## src/rtl/lcd_pkg.sv

```systemverilog
// Shared constants, state encoding and byte helpers for the LCD screen refresher.
package lcd_pkg;

  localparam logic [7:0] LCD_CMD_SET_DDRAM = 8'h80;
  localparam logic [7:0] LCD_ROW1_BASE     = 8'h40;
  localparam logic [7:0] ASCII_SPACE       = 8'h20;

  typedef enum logic [2:0] {
    IDLE,
    CMD,
    RD,
    WAIT,
    DATA,
    FIN
  } state_t;

  // Set-DDRAM-address command for the start of the given row.
  function automatic logic [7:0] row_cmd(input logic row);
    return LCD_CMD_SET_DDRAM | (row ? LCD_ROW1_BASE : 8'h00);
  endfunction

  // Non-printable buffer contents are shown as blanks.
  function automatic logic [7:0] printable(input logic [7:0] b);
    return (b < 8'h20 || b > 8'h7E) ? ASCII_SPACE : b;
  endfunction

endpackage

```

## src/rtl/lcd_refresh.sv

```systemverilog
// Streams the display buffer to the LCD controller: per row a DDRAM address command, then COLS characters.
// Three cycles per character (address, read, offer); valid/ready handshake, lcd_ready low stalls losslessly.
module lcd_refresh
  import lcd_pkg::*;
#(
  parameter  int COLS = 16,
  parameter  int ROWS = 2,
  localparam int AW   = $clog2(COLS*ROWS)
) (
  input  logic          clk,
  input  logic          rstn,
  input  logic          start,
  output logic [AW-1:0] buf_addr,
  input  logic [7:0]    buf_dout,
  output logic          lcd_valid,
  output logic [7:0]    lcd_data,
  output logic          lcd_is_data,
  input  logic          lcd_ready,
  output logic          busy,
  output logic          done
);

  localparam int CW = (COLS > 1) ? $clog2(COLS) : 1;

  state_t          state, state_nxt;
  logic            pending;
  logic [CW-1:0]   col;
  logic            row;
  logic [AW-1:0]   addr;
  logic [7:0]      data_q;
  logic            last_col, last_row, launch;

  assign last_col = (col == CW'(COLS-1));
  assign last_row = (row == 1'(ROWS-1));
  assign launch   = (state == IDLE && start) || (state == FIN && (pending || start));

  always_ff @(posedge clk or negedge rstn) begin
    if (!rstn) state <= IDLE;
    else       state <= state_nxt;
  end

  always_comb begin
    state_nxt = state;
    case (state)
      IDLE:    if (start) state_nxt = CMD;
      CMD:     if (lcd_ready) state_nxt = RD;
      RD:      state_nxt = WAIT;
      WAIT:    state_nxt = DATA;
      DATA:    if (lcd_ready) state_nxt = !last_col ? RD : (last_row ? FIN : CMD);
      FIN:     state_nxt = (pending || start) ? CMD : IDLE;
      default: state_nxt = IDLE;
    endcase
  end

  always_comb begin
    lcd_valid   = (state == CMD) || (state == DATA);
    lcd_is_data = (state == DATA);
    busy        = (state != IDLE);
    done        = (state == FIN);
    lcd_data    = data_q;
    buf_addr    = addr;
  end

  // A start arriving while busy is remembered once and consumed in FIN.
  always_ff @(posedge clk or negedge rstn) begin
    if (!rstn)                           pending <= 1'b0;
    else if (state == FIN)               pending <= 1'b0;
    else if (start && state != IDLE)     pending <= 1'b1;
  end

  always_ff @(posedge clk or negedge rstn) begin
    if (!rstn) begin
      col    <= '0;
      row    <= 1'b0;
      addr   <= '0;
      data_q <= 8'h00;
    end else if (launch) begin
      col    <= '0;
      row    <= 1'b0;
      addr   <= '0;
      data_q <= row_cmd(1'b0);
    end else if (state == WAIT) begin
      data_q <= printable(buf_dout);
    end else if (state == DATA && lcd_ready) begin
      if (!last_col) begin
        col  <= col + CW'(1);
        addr <= addr + AW'(1);
      end else if (last_row) begin
        col  <= '0;
        row  <= 1'b0;
        addr <= '0;
      end else begin
        // Next row's address command is loaded so CMD can offer it straight away.
        col    <= '0;
        row    <= 1'b1;
        addr   <= addr + AW'(1);
        data_q <= row_cmd(1'b1);
      end
    end
  end

endmodule

```

## config.mk

```make
export PLATFORM = asap7
export DESIGN_NAME = lcd_refresh
export DESIGN_NICKNAME = d
export VERILOG_FILES = /design/src/rtl/lcd_pkg.sv /design/src/rtl/lcd_refresh.sv
export SDC_FILE = /design/constraint.sdc
export NUM_CORES = 1
export LEC_CHECK = 0
export BUFFER_PORTS_ARGS = -buffer_cell BUFx2_ASAP7_75t_R
export CELL_PAD_IN_SITES_DETAIL_PLACEMENT = 1
export CELL_PAD_IN_SITES_GLOBAL_PLACEMENT = 1
export CORE_MARGIN = 1
export CORE_UTILIZATION = 47
export CORNER = TC
export CTS_CLUSTER_SIZE = 12
export DETAILED_ROUTE_END_ITERATION = 8
export HOLD_SLACK_MARGIN = 15.0
export PLACE_DENSITY_LB_ADDON = 0.2
export SKIP_LAST_GASP = 1
export SLEW_MARGIN = 20
export SYNTH_ARGS = -nofsm -noshare
export SYNTH_HDL_FRONTEND = slang
export SYNTH_SLANG_ARGS = --single-unit
export TNS_END_PERCENT = 20
```

## constraint.sdc

```tcl
# times in ps, capacitances in fF
create_clock -name clk -period 510 [get_ports clk]
set_input_delay 76.5 -clock clk [delete_from_list [all_inputs] [get_ports clk]]
set_output_delay 76.5 -clock clk [all_outputs]
set_load 1 [all_outputs]
```

==> results of run 1 <==
-- path summary, 6_finish.rpt --
path,startpoint,end,slack [ps],cells after the start
max,state[0],done,189,3
min,rstn,lcd_data[7],34,1
max reg2reg,state[0],buf_addr[4],202,5
min reg2reg,lcd_data[6],lcd_data[6],66,1
max in group asynchronous,rstn,lcd_data[4],447,1
min in group clk,buf_dout[3],lcd_data[3],44,2
-- stage by stage --
stage / std cells / area (sq um) / utilization [%] / worst slack, ps / total power, W
floorplan: 150 / 19.10 / - / 234.1 / 0.0001631
global route: 221 / 22.23 / 60.81 / 181.1 / 0.0002185
detailed placement: 217 / 21.84 / 59.73 / 204.9 / 0.0001835
finish: 221 / 22.23 / 60.81 / 188.9 / 0.0002103
global placement: 217 / 21.84 / 59.73 / 209.8 / 0.0001812
CTS: 221 / 22.23 / 60.81 / 188.3 / 0.0002113
-- layer usage --
metal  vias to the layer above  wire length [um]
M1                         514                 -
M2                         733               127
M3                          77               194
M4                          25                27
M5                           0                22
M6                           0                 0
M7                           -                 0
-- where the power goes --
group           total, W  switching [W]  internal, W
Combinational   0.000102      0.0000514    0.0000509
Clock          0.0000282      0.0000155    0.0000127
Sequential     0.0000798      0.0000182    0.0000616
Total           0.000210      0.0000852     0.000125
-- flip-flops by register name (all words and copies together), names as in the netlist --
signal	cells
last_row	1
pending	1
col	4
buf_addr	5
state	3
lcd_data	8
-- cell usage in the layout (no fill, tap or decap), types with 3 or more instances in the layout --
cell type | Yosys | final
AND4x1 | 5 | 5
AO21x1 | 8 | 8
OA21x2 | 5 | 5
OR3x1 | 5 | 5
AND3x1 | 10 | 10
BUFx2 | 2 | 31
TIEHIx1 | 1 | 22
OAI21x1 | 4 | 4
INVx1 | 21 | 21
NOR2x1 | 6 | 6
OR2x2 | 6 | 6
AND2x2 | 3 | 3
DFFASRHQNx1 | 22 | 22
NAND2x1 | 5 | 5
OA211x2 | 5 | 5
AO22x2 | 5 | 5
-- worst max-delay path, cell delays in order (launching register included) --
cell,delay (ps)
DFFASRHQNx1,103
INVx5,20
AND3x1,43
BUFx2,28
-- final cells by class --
class                           instances  area (sq um)  area share, %
Clock buffer                            4        0.3937          1.770
Inverter                               23         1.094          4.918
Multi-Input combinational cell         78         8.121          36.52
Sequential cell                        22         8.340          37.51
Tap cell                               44         1.283          5.770
Tie cell                               22        0.9623          4.328
Timing Repair Buffer                   28         2.041          9.180
-- kinds of logic (layout without fill, tap and decap cells) --
| logic type | Yosys count | count (layout) | synth area share (%) |
|---|---|---|---|
| and+or+nand+nor | 43 | 43 | 21.41 |
| other | 1 | 22 | 0.2406 |
| buffers and inverters | 28 | 55 | 9.222 |
| xor gates and xnor gates | 2 | 2 | 1.764 |
| AOI/OAI and AO/OA | 33 | 33 | 21.49 |
| DFF | 22 | 22 | 45.87 |
==> flow_summary.json, run 1 <==
{
  "clockRootBuffer": "BUFx2",
  "hold_path.class": "in2async",
  "finalHoldViolCount": 0,
  "timing.hold.ws_ps": 34.15,
  "m2_usage_pct": 14.88,
  "die_h_um": 8.219,
  "p_leak_nw": 15.40,
  "nets": 190,
  "worst_pin_slew_ps": 101.6,
  "maxCapViolCount": 0,
  "fin_crit_sh_pct": 62.97,
  "dp_hpwl_um": 299.1,
  "maxSlewViolCount": 0,
  "cts_hold_buf": 0,
  "via_per_inst": 6.104,
  "min_period_ps": 321.1,
  "cts_made_buffers": 3,
  "fin_tns_setup_ps": 0,
  "avgSynthCellArea_sq_um": 0.1409,
  "ir_drop_uv": 2114,
  "cts.htree.levels": 1,
  "synthArstFlopShare_pct": 100.0,
  "routed_wl_um": 373,
  "synth_flop_cell": "DFFASRHQNx1",
  "postCtsResizedCells": 0,
  "gp_congestion": 0.4936,
  "outcome": "finished, final reports clean",
  "crit_path_end_kind": "output port",
  "firstDrtPassIters": 2,
  "synth_cell_types": 28,
  "cts_setup_buffers": 0,
  "top_usage_layer": "M2",
  "grt.total_usage_pct": 7.213,
  "grt_use_m3_pct": 14.78,
  "first_iter_violations": 17,
  "start_util_pct": 49.72,
  "io_buffers": 28,
  "rsz0062_at_grt": "false",
  "grt_overflow": 0,
  "synth.most_common_cell": "DFFASRHQNx1",
  "grt_pass1_wl_um": 602,
  "clock_path_buffers": 2,
  "area_growth_pct": 22.30,
  "dieArea_sq_um": 67.55,
  "synth-seq-cells": 22,
  "synth_area_leaders": "DFFASRHQNx1 (46%), INVx1 (5.1%), AND3x1 (4.8%)",
  "cp.arrival_ps": 245,
  "yosysWarningCount": 1,
  "synth_largest_area_cell": "DFFASRHQNx1",
  "netlist_area_sq_um": 18.18,
  "rows": 22,
  "cp-start-kind": "flip-flop",
  "core_sq_um": 36.57,
  "cts_tree": "done",
  "clock_sinks": 22,
  "required_ps": 434,
  "synth_common_cells": "DFFASRHQNx1 (22), INVx1 (21), AND3x1 (10)",
  "worstSetupPathType": "reg2out",
  "die_w_um": 8.219,
  "worstPathMaxFanout": 9,
  "fin_skew_ps": 4.876,
  "powerDensity_nw_per_um2": 9458,
  "fmax_ghz": 3.114,
  "path_clk_slew_ps": 38,
  "yosysTopAreaCellShare_pct": 45.87,
  "netlist_instances": 129,
  "finalSetupViolCount": 0,
  "vias": 1349,
  "ioPinCount": 29,
  "drc": 0,
  "wl_per_cell_um": 1.688,
  "m4_usage_pct": 1.843,
  "antenna_left": 0,
  "seq_area_frac_synth_pct": 45.87,
  "fillers": 290,
  "n_antenna_cell": 0,
  "clkLatencyLatePin_ps": 49,
  "grt_start_max_net_pins": 23,
  "grt_pass1_vias": 1332,
  "drive_gt1_share_pct": 35.03,
  "relSlewSlack_pct": 68.27
}
(Power assumes the default switching activity.)
==> run 2: changes to the inputs <==
CORE_UTILIZATION = 43   (was 47)
clock period = 330 ps   (was 510 ps; I/O delays follow)
==> run 2 against run 1 <==
  * Clock power increased by 50%
  * Worst setup slack got worse by 160 ps
  * Die area up 7.0%
  * Combinational power increased by 64%
  * Clock skew shrank 0.29 ps
  * Sequential cell count unchanged
  * Cell area is 1.4% higher
  * Sequential power increased by 47%
  * Utilization decreased by 4.3 points
  * Critical path depth increased by 2
  * Largest cell class unchanged
==> flow_summary.json, run 2 (synthesis gave the netlist of run 1 again) <==
{
  "outcome": "finished, final reports clean",
  "fin_tns_setup_ps": 0,
  "cp-start-kind": "flip-flop",
  "core_sq_um": 39.91,
  "worstHoldPathCells": 2,
  "route.m4.wl_um": 26,
  "n_antenna_cell": 0,
  "grt_pass1_wl_um": 623,
  "multi_input_area_sq_um": 8.121,
  "path_clk_slew_ps": 35,
  "ioPinCount": 29,
  "dp_slack_ps": 35.83,
  "powerDensity_nw_per_um2": 14500,
  "fmax_ghz": 3.355,
  "finalSetupViolCount": 0,
  "utilization_pct": 56.49,
  "clkPwrFrac_pct": 13.0,
  "worstPathMaxFanout": 8,
  "mostFrequentLayoutCells": "BUFx2 (32), DFFASRHQNx1 (22), TIEHIx1 (22), INVx1 (21), AND3x1 (10)",
  "finalHoldViolCount": 0,
  "largest_reg_flops": 8,
  "clockRootBuffer": "BUFx2",
  "required_ps": 361,
  "cts_tree": "done",
  "clkLatencyLatePin_ps": 47,
  "io_buffers": 28,
  "worst_pin_slew_ps": 98.08,
  "dp_hpwl_um": 298.5,
  "worstSetupPathType": "reg2reg",
  "nets": 193,
  "fillers": 318,
  "rsz0062_at_grt": "false",
  "dp.cells": 221,
  "p_leak_nw": 15.70,
  "fin_crit_sh_pct": 90.31,
  "cts_made_buffers": 3,
  "min_to": "lcd_data[3]",
  "gp_congestion": 0.4878,
  "power_frac_seq_pct": 35.9,
  "grt_start_max_net_pins": 23,
  "maxCapViolCount": 0,
  "reg2reg_depth": 5,
  "grt.total_usage_pct": 6.975,
  "m3_length_um": 184,
  "area_growth_pct": 23.98,
  "power_switching_w": 0.0001297,
  "drc": 0,
  "grt_overflow": 0,
  "switching_share_pct": 39.68,
  "maxSlewViolCount": 0,
  "postCtsResizedCells": 0,
  "min_period_ps": 298.0,
  "antenna_left": 0,
  "worstReg2RegStart": "state[2]",
  "wl_m2_um": 142,
  "register_area_sq_um": 8.340,
  "cp.arrival_ps": 329,
  "clock_path_buffers": 2,
  "fin_skew_ps": 4.583,
  "hold_path.class": "in2reg",
  "rows": 23,
  "final_common_cell": "BUFx2",
  "dieArea_sq_um": 72.28,
  "min_from": "buf_dout[3]",
  "routed_wl_um": 374,
  "relSlewSlack_pct": 69.35,
  "firstDrtPassIters": 2,
  "layout_setup_ws_ps": 31.98,
  "clock_sinks": 22,
  "cts.htree.levels": 1,
  "first_iter_violations": 23,
  "via_per_inst": 6.049,
  "grt_pass1_vias": 1381,
  "crit_path_end_kind": "flip-flop",
  "die_w_um": 8.502,
  "layout.cells.non_filler": 226,
  "vias": 1367,
  "ir_drop_uv": 3330,
  "die_h_um": 8.502,
  "combPwrFrac_pct": 51.1,
  "wl_per_cell_um": 1.655,
  "start_util_pct": 45.56,
  "intPower_w": 0.0001972,
  "drive_gt1_share_pct": 36.11,
  "rrSetupSlack_ps": 32,
  "r2r-end": "buf_addr[4]"
}
==> run 2: changes by cell type in the layout (fill, tap and decap cells not counted), sizes merged <==
cell	delta
BUF	+3
==> run 2: worst max path at each step <==
stage / startpoint / endpoint / slack (ps) / cells after the start
6_report: state[2] / buf_addr[4] / 32 / 5
2_1_floorplan: state[2] / buf_addr[4] / 54 / 6
3_5_place_dp: state[2] / buf_addr[4] / 36 / 5
3_3_place_gp: state[2] / buf_addr[4] / 44 / 5
5_1_grt: state[2] / buf_addr[4] / 19 / 5
4_1_cts: state[2] / buf_addr[4] / 33 / 5
==> run 2: power by group through the flow <==
stage	Sequential, W	Combinational, W	Clock (W)
after floorplan	0.000113	0.000139	0
after global placement	0.000119	0.000166	0
after detailed placement	0.000120	0.000167	0
after CTS	0.000117	0.000168	0.0000434
after global routing	0.000119	0.000176	0.0000451
final	0.000117	0.000167	0.0000424
==> run 2: layout make-up <==
class | count | area share (%)
Sequential cell | 22 | 37.00
Multi-Input combinational cell | 78 | 36.03
Timing Repair Buffer | 31 | 10.16
Tap cell | 46 | 5.951
Inverter | 23 | 4.851
Tie cell | 22 | 4.269
Clock buffer | 4 | 1.746
==> run 2: what timing repair did <==
| action | 4_1_cts | 5_1_grt |
|---|---|---|
| setup endpoints to repair | 0 | 0 |
| hold buffers | 1 | 0 |
| hold endpoints to repair | 22 | 0 |
| setup buffers | 0 | 0 |
==> run 2: metrics by stage <==
stage / hold slack (ps) / cell area (sq um) / total power, W
global placement: 66.08 / 22.07 / 0.0002847
CTS: 17.35 / 22.54 / 0.0003293
finish: 18.35 / 22.54 / 0.0003269
floorplan: 28.34 / 19.10 / 0.0002521
detailed placement: 67.21 / 22.07 / 0.0002873
global route: 15.88 / 22.54 / 0.0003405
==> run 2: layer usage <==
metal / global-route usage, % / vias up / share of wire (%)
M7: 0 / - / 0
M5: 3.063 / 0 / 5.6
M4: 1.906 / 21 / 7.0
M1: - / 520 / -
M2: 15.02 / 755 / 38
M6: 0 / 0 / 0
M3: 14.13 / 71 / 49
==> run 2: critical path: stages, from the launching register on <==
cell	delay [ps]
DFFASRHQNx1	94
INVx3	22
AND3x1	43
AOI211x1	57
OAI21x1	27
AND4x2	38
==> run 3: changes to the inputs <==
--- a/config.mk
+++ b/config.mk
@@ -7,4 +7,5 @@
 export LEC_CHECK = 0
 export BUFFER_PORTS_ARGS = -buffer_cell BUFx2_ASAP7_75t_R
+export CAP_MARGIN = 20
 export CELL_PAD_IN_SITES_DETAIL_PLACEMENT = 1
 export CELL_PAD_IN_SITES_GLOBAL_PLACEMENT = 1
@@ -15,4 +16,5 @@
 export DETAILED_ROUTE_END_ITERATION = 8
 export HOLD_SLACK_MARGIN = 15.0
+export MAX_ROUTING_LAYER = M5
 export PLACE_DENSITY_LB_ADDON = 0.2
 export SKIP_LAST_GASP = 1
==> constraint.sdc (replaced) <==
# times in ps, capacitances in fF
create_clock -name clk -period 330 [get_ports clk]
set_input_delay 66 -clock clk [delete_from_list [all_inputs] [get_ports clk]]
set_output_delay 66 -clock clk [all_outputs]
set_load 1 [all_outputs]
==> run 3 against run 2 <==
  * Largest cell class unchanged
  * Routed wire length grew 0.27%
  * Cell count is 0.44% lower
  * First-iteration DRC count increased by 35%
  * Sequential cell count stayed put
  * Non-clock buffer count shrank 1
==> flow_summary.json, run 3 (synthesis gave the netlist of run 1 again) <==
{
  "m3_length_um": 187,
  "crit_family": "flip-flops",
  "fin_skew_ps": 4.611,
  "via_per_inst": 6.098,
  "postCtsResizedCells": 0,
  "total_power_w": 0.0003280,
  "crit_start": "state[0]",
  "grt.total_usage_pct": 9.085,
  "required_ps": 264,
  "firstDrtPassIters": 2,
  "hold_path.class": "in2async",
  "cts_hold_buf": 0,
  "grt_start_max_net_pins": 23,
  "core_sq_um": 39.91,
  "setup.worst_path.end": "lcd_valid",
  "path_clk_slew_ps": 37,
  "relSlewSlack_pct": 68.88,
  "cp-start-kind": "flip-flop",
  "crit_chain": "BUFx3, XOR2x2, AND2x2, BUFx2",
  "n_antenna_cell": 0,
  "gp_congestion": 0.5338,
  "cts_tree": "done",
  "wl_m2_um": 149,
  "register_area_sq_um": 8.340,
  "worstPathMaxFanout": 8,
  "reg2reg_depth": 5,
  "timing.hold.ws_ps": 25.39,
  "area_growth_pct": 23.58,
  "min_period_ps": 305.2,
  "outcome": "finished, final reports clean",
  "cp.arrival_ps": 239,
  "critPathSlowestCell": "DFFASRHQNx1",
  "p_leak_nw": 15.63,
  "multi_input_area_sq_um": 8.121,
  "route.m4.wl_um": 15,
  "powerDensity_nw_per_um2": 14600,
  "grt_pass1_wl_um": 609,
  "critical_path_buf_inv_count": 2,
  "worstSetupPathType": "reg2out",
  "drive_gt1_share_pct": 35.75,
  "fin_tns_setup_ps": 0,
  "cts.htree.levels": 1,
  "routed_wl_um": 375,
  "cts_made_buffers": 3,
  "slowest_delay_ps": 81,
  "clkLatencyLatePin_ps": 48,
  "dp_hpwl_um": 298,
  "dieArea_sq_um": 72.28,
  "maxSlewViolCount": 0,
  "grt_pass1_vias": 1361,
  "nets": 192,
  "worstReg2RegStart": "state[2]",
  "maxCapViolCount": 0,
  "start_util_pct": 45.56,
  "fillers": 307,
  "r2r-end": "buf_addr[4]",
  "finalHoldViolCount": 0,
  "antenna_left": 0,
  "ir_drop_uv": 3696,
  "die_w_um": 8.502,
  "fin_crit_sh_pct": 92.50,
  "largest_reg_flops": 8,
  "ioPinCount": 29,
  "clock_sinks": 22,
  "rrSetupSlack_ps": 29,
  "clockRootBuffer": "BUFx2",
  "io_buffers": 28,
  "mostFrequentLayoutCells": "BUFx2 (31), DFFASRHQNx1 (22), TIEHIx1 (22), INVx1 (21), AND3x1 (10)",
  "worst_pin_slew_ps": 99.58,
  "wl_per_cell_um": 1.667,
  "cts_setup_buffers": 0,
  "grt_overflow": 0,
  "vias": 1372,
  "clock_path_buffers": 2,
  "first_iter_violations": 31,
  "die_h_um": 8.502,
  "crit_path_end_kind": "output port",
  "final_common_cell": "BUFx2",
  "drc": 0,
  "cp.depth": 4,
  "rows": 23,
  "fmax_ghz": 3.276,
  "finalSetupViolCount": 0,
  "rsz0062_at_grt": "false"
}
-- run 3: cell types whose count changed in the layout (fill, tap and decap cells not counted) --
cell   previous run  this run
BUFx2            32        31
-- run 3: area by class of cell --
cell class / instances / area share [%]
multi-input combinational: 78 / 36.15
tap: 46 / 5.970
clock buffer: 4 / 1.752
sequential: 22 / 37.12
tie: 22 / 4.283
inverter: 23 / 4.867
timing repair buffer: 30 / 9.864
-- run 3: worst min path at each step --
stage / startpoint / endpoint / slack (ps) / cells past startpoint
after floorplan: rstn / buf_addr[0] / 45 / 0
after global placement: lcd_data[6] / lcd_data[6] / 66 / 1
after CTS: rstn / lcd_data[2] / 25 / 1
after global routing: rstn / lcd_data[2] / 24 / 1
after detailed placement: lcd_data[6] / lcd_data[6] / 67 / 1
final: rstn / lcd_data[3] / 25 / 1
-- run 3: metal layers --
metal	track usage, %	share of wire [%]	vias up
M5	3.313	6.1	0
M7	-	0	-
M6	-	0	0
M1	-	-	518
M2	14.87	40	778
M4	1.608	4.0	24
M3	14.23	50	52
-- run 3: power by group --
part	switching (W)	leakage, nW	internal, W
Sequential	0.0000218	3.40	0.0000951
Combinational	0.0000858	11.8	0.0000823
Clock	0.0000234	0.443	0.0000196
-- run 3: metrics by stage --
step | instance area [sq um] | utilization [%] | worst slack, ps | std cells
after global routing | 22.47 | 56.30 | 17.75 | 225
after global placement | 22.07 | 55.32 | 44.51 | 221
after floorplan | 19.10 | - | 54.11 | 150
after detailed placement | 22.07 | 55.32 | 34.60 | 221
after CTS | 22.47 | 56.30 | 24.49 | 225
final | 22.47 | 56.30 | 24.76 | 225
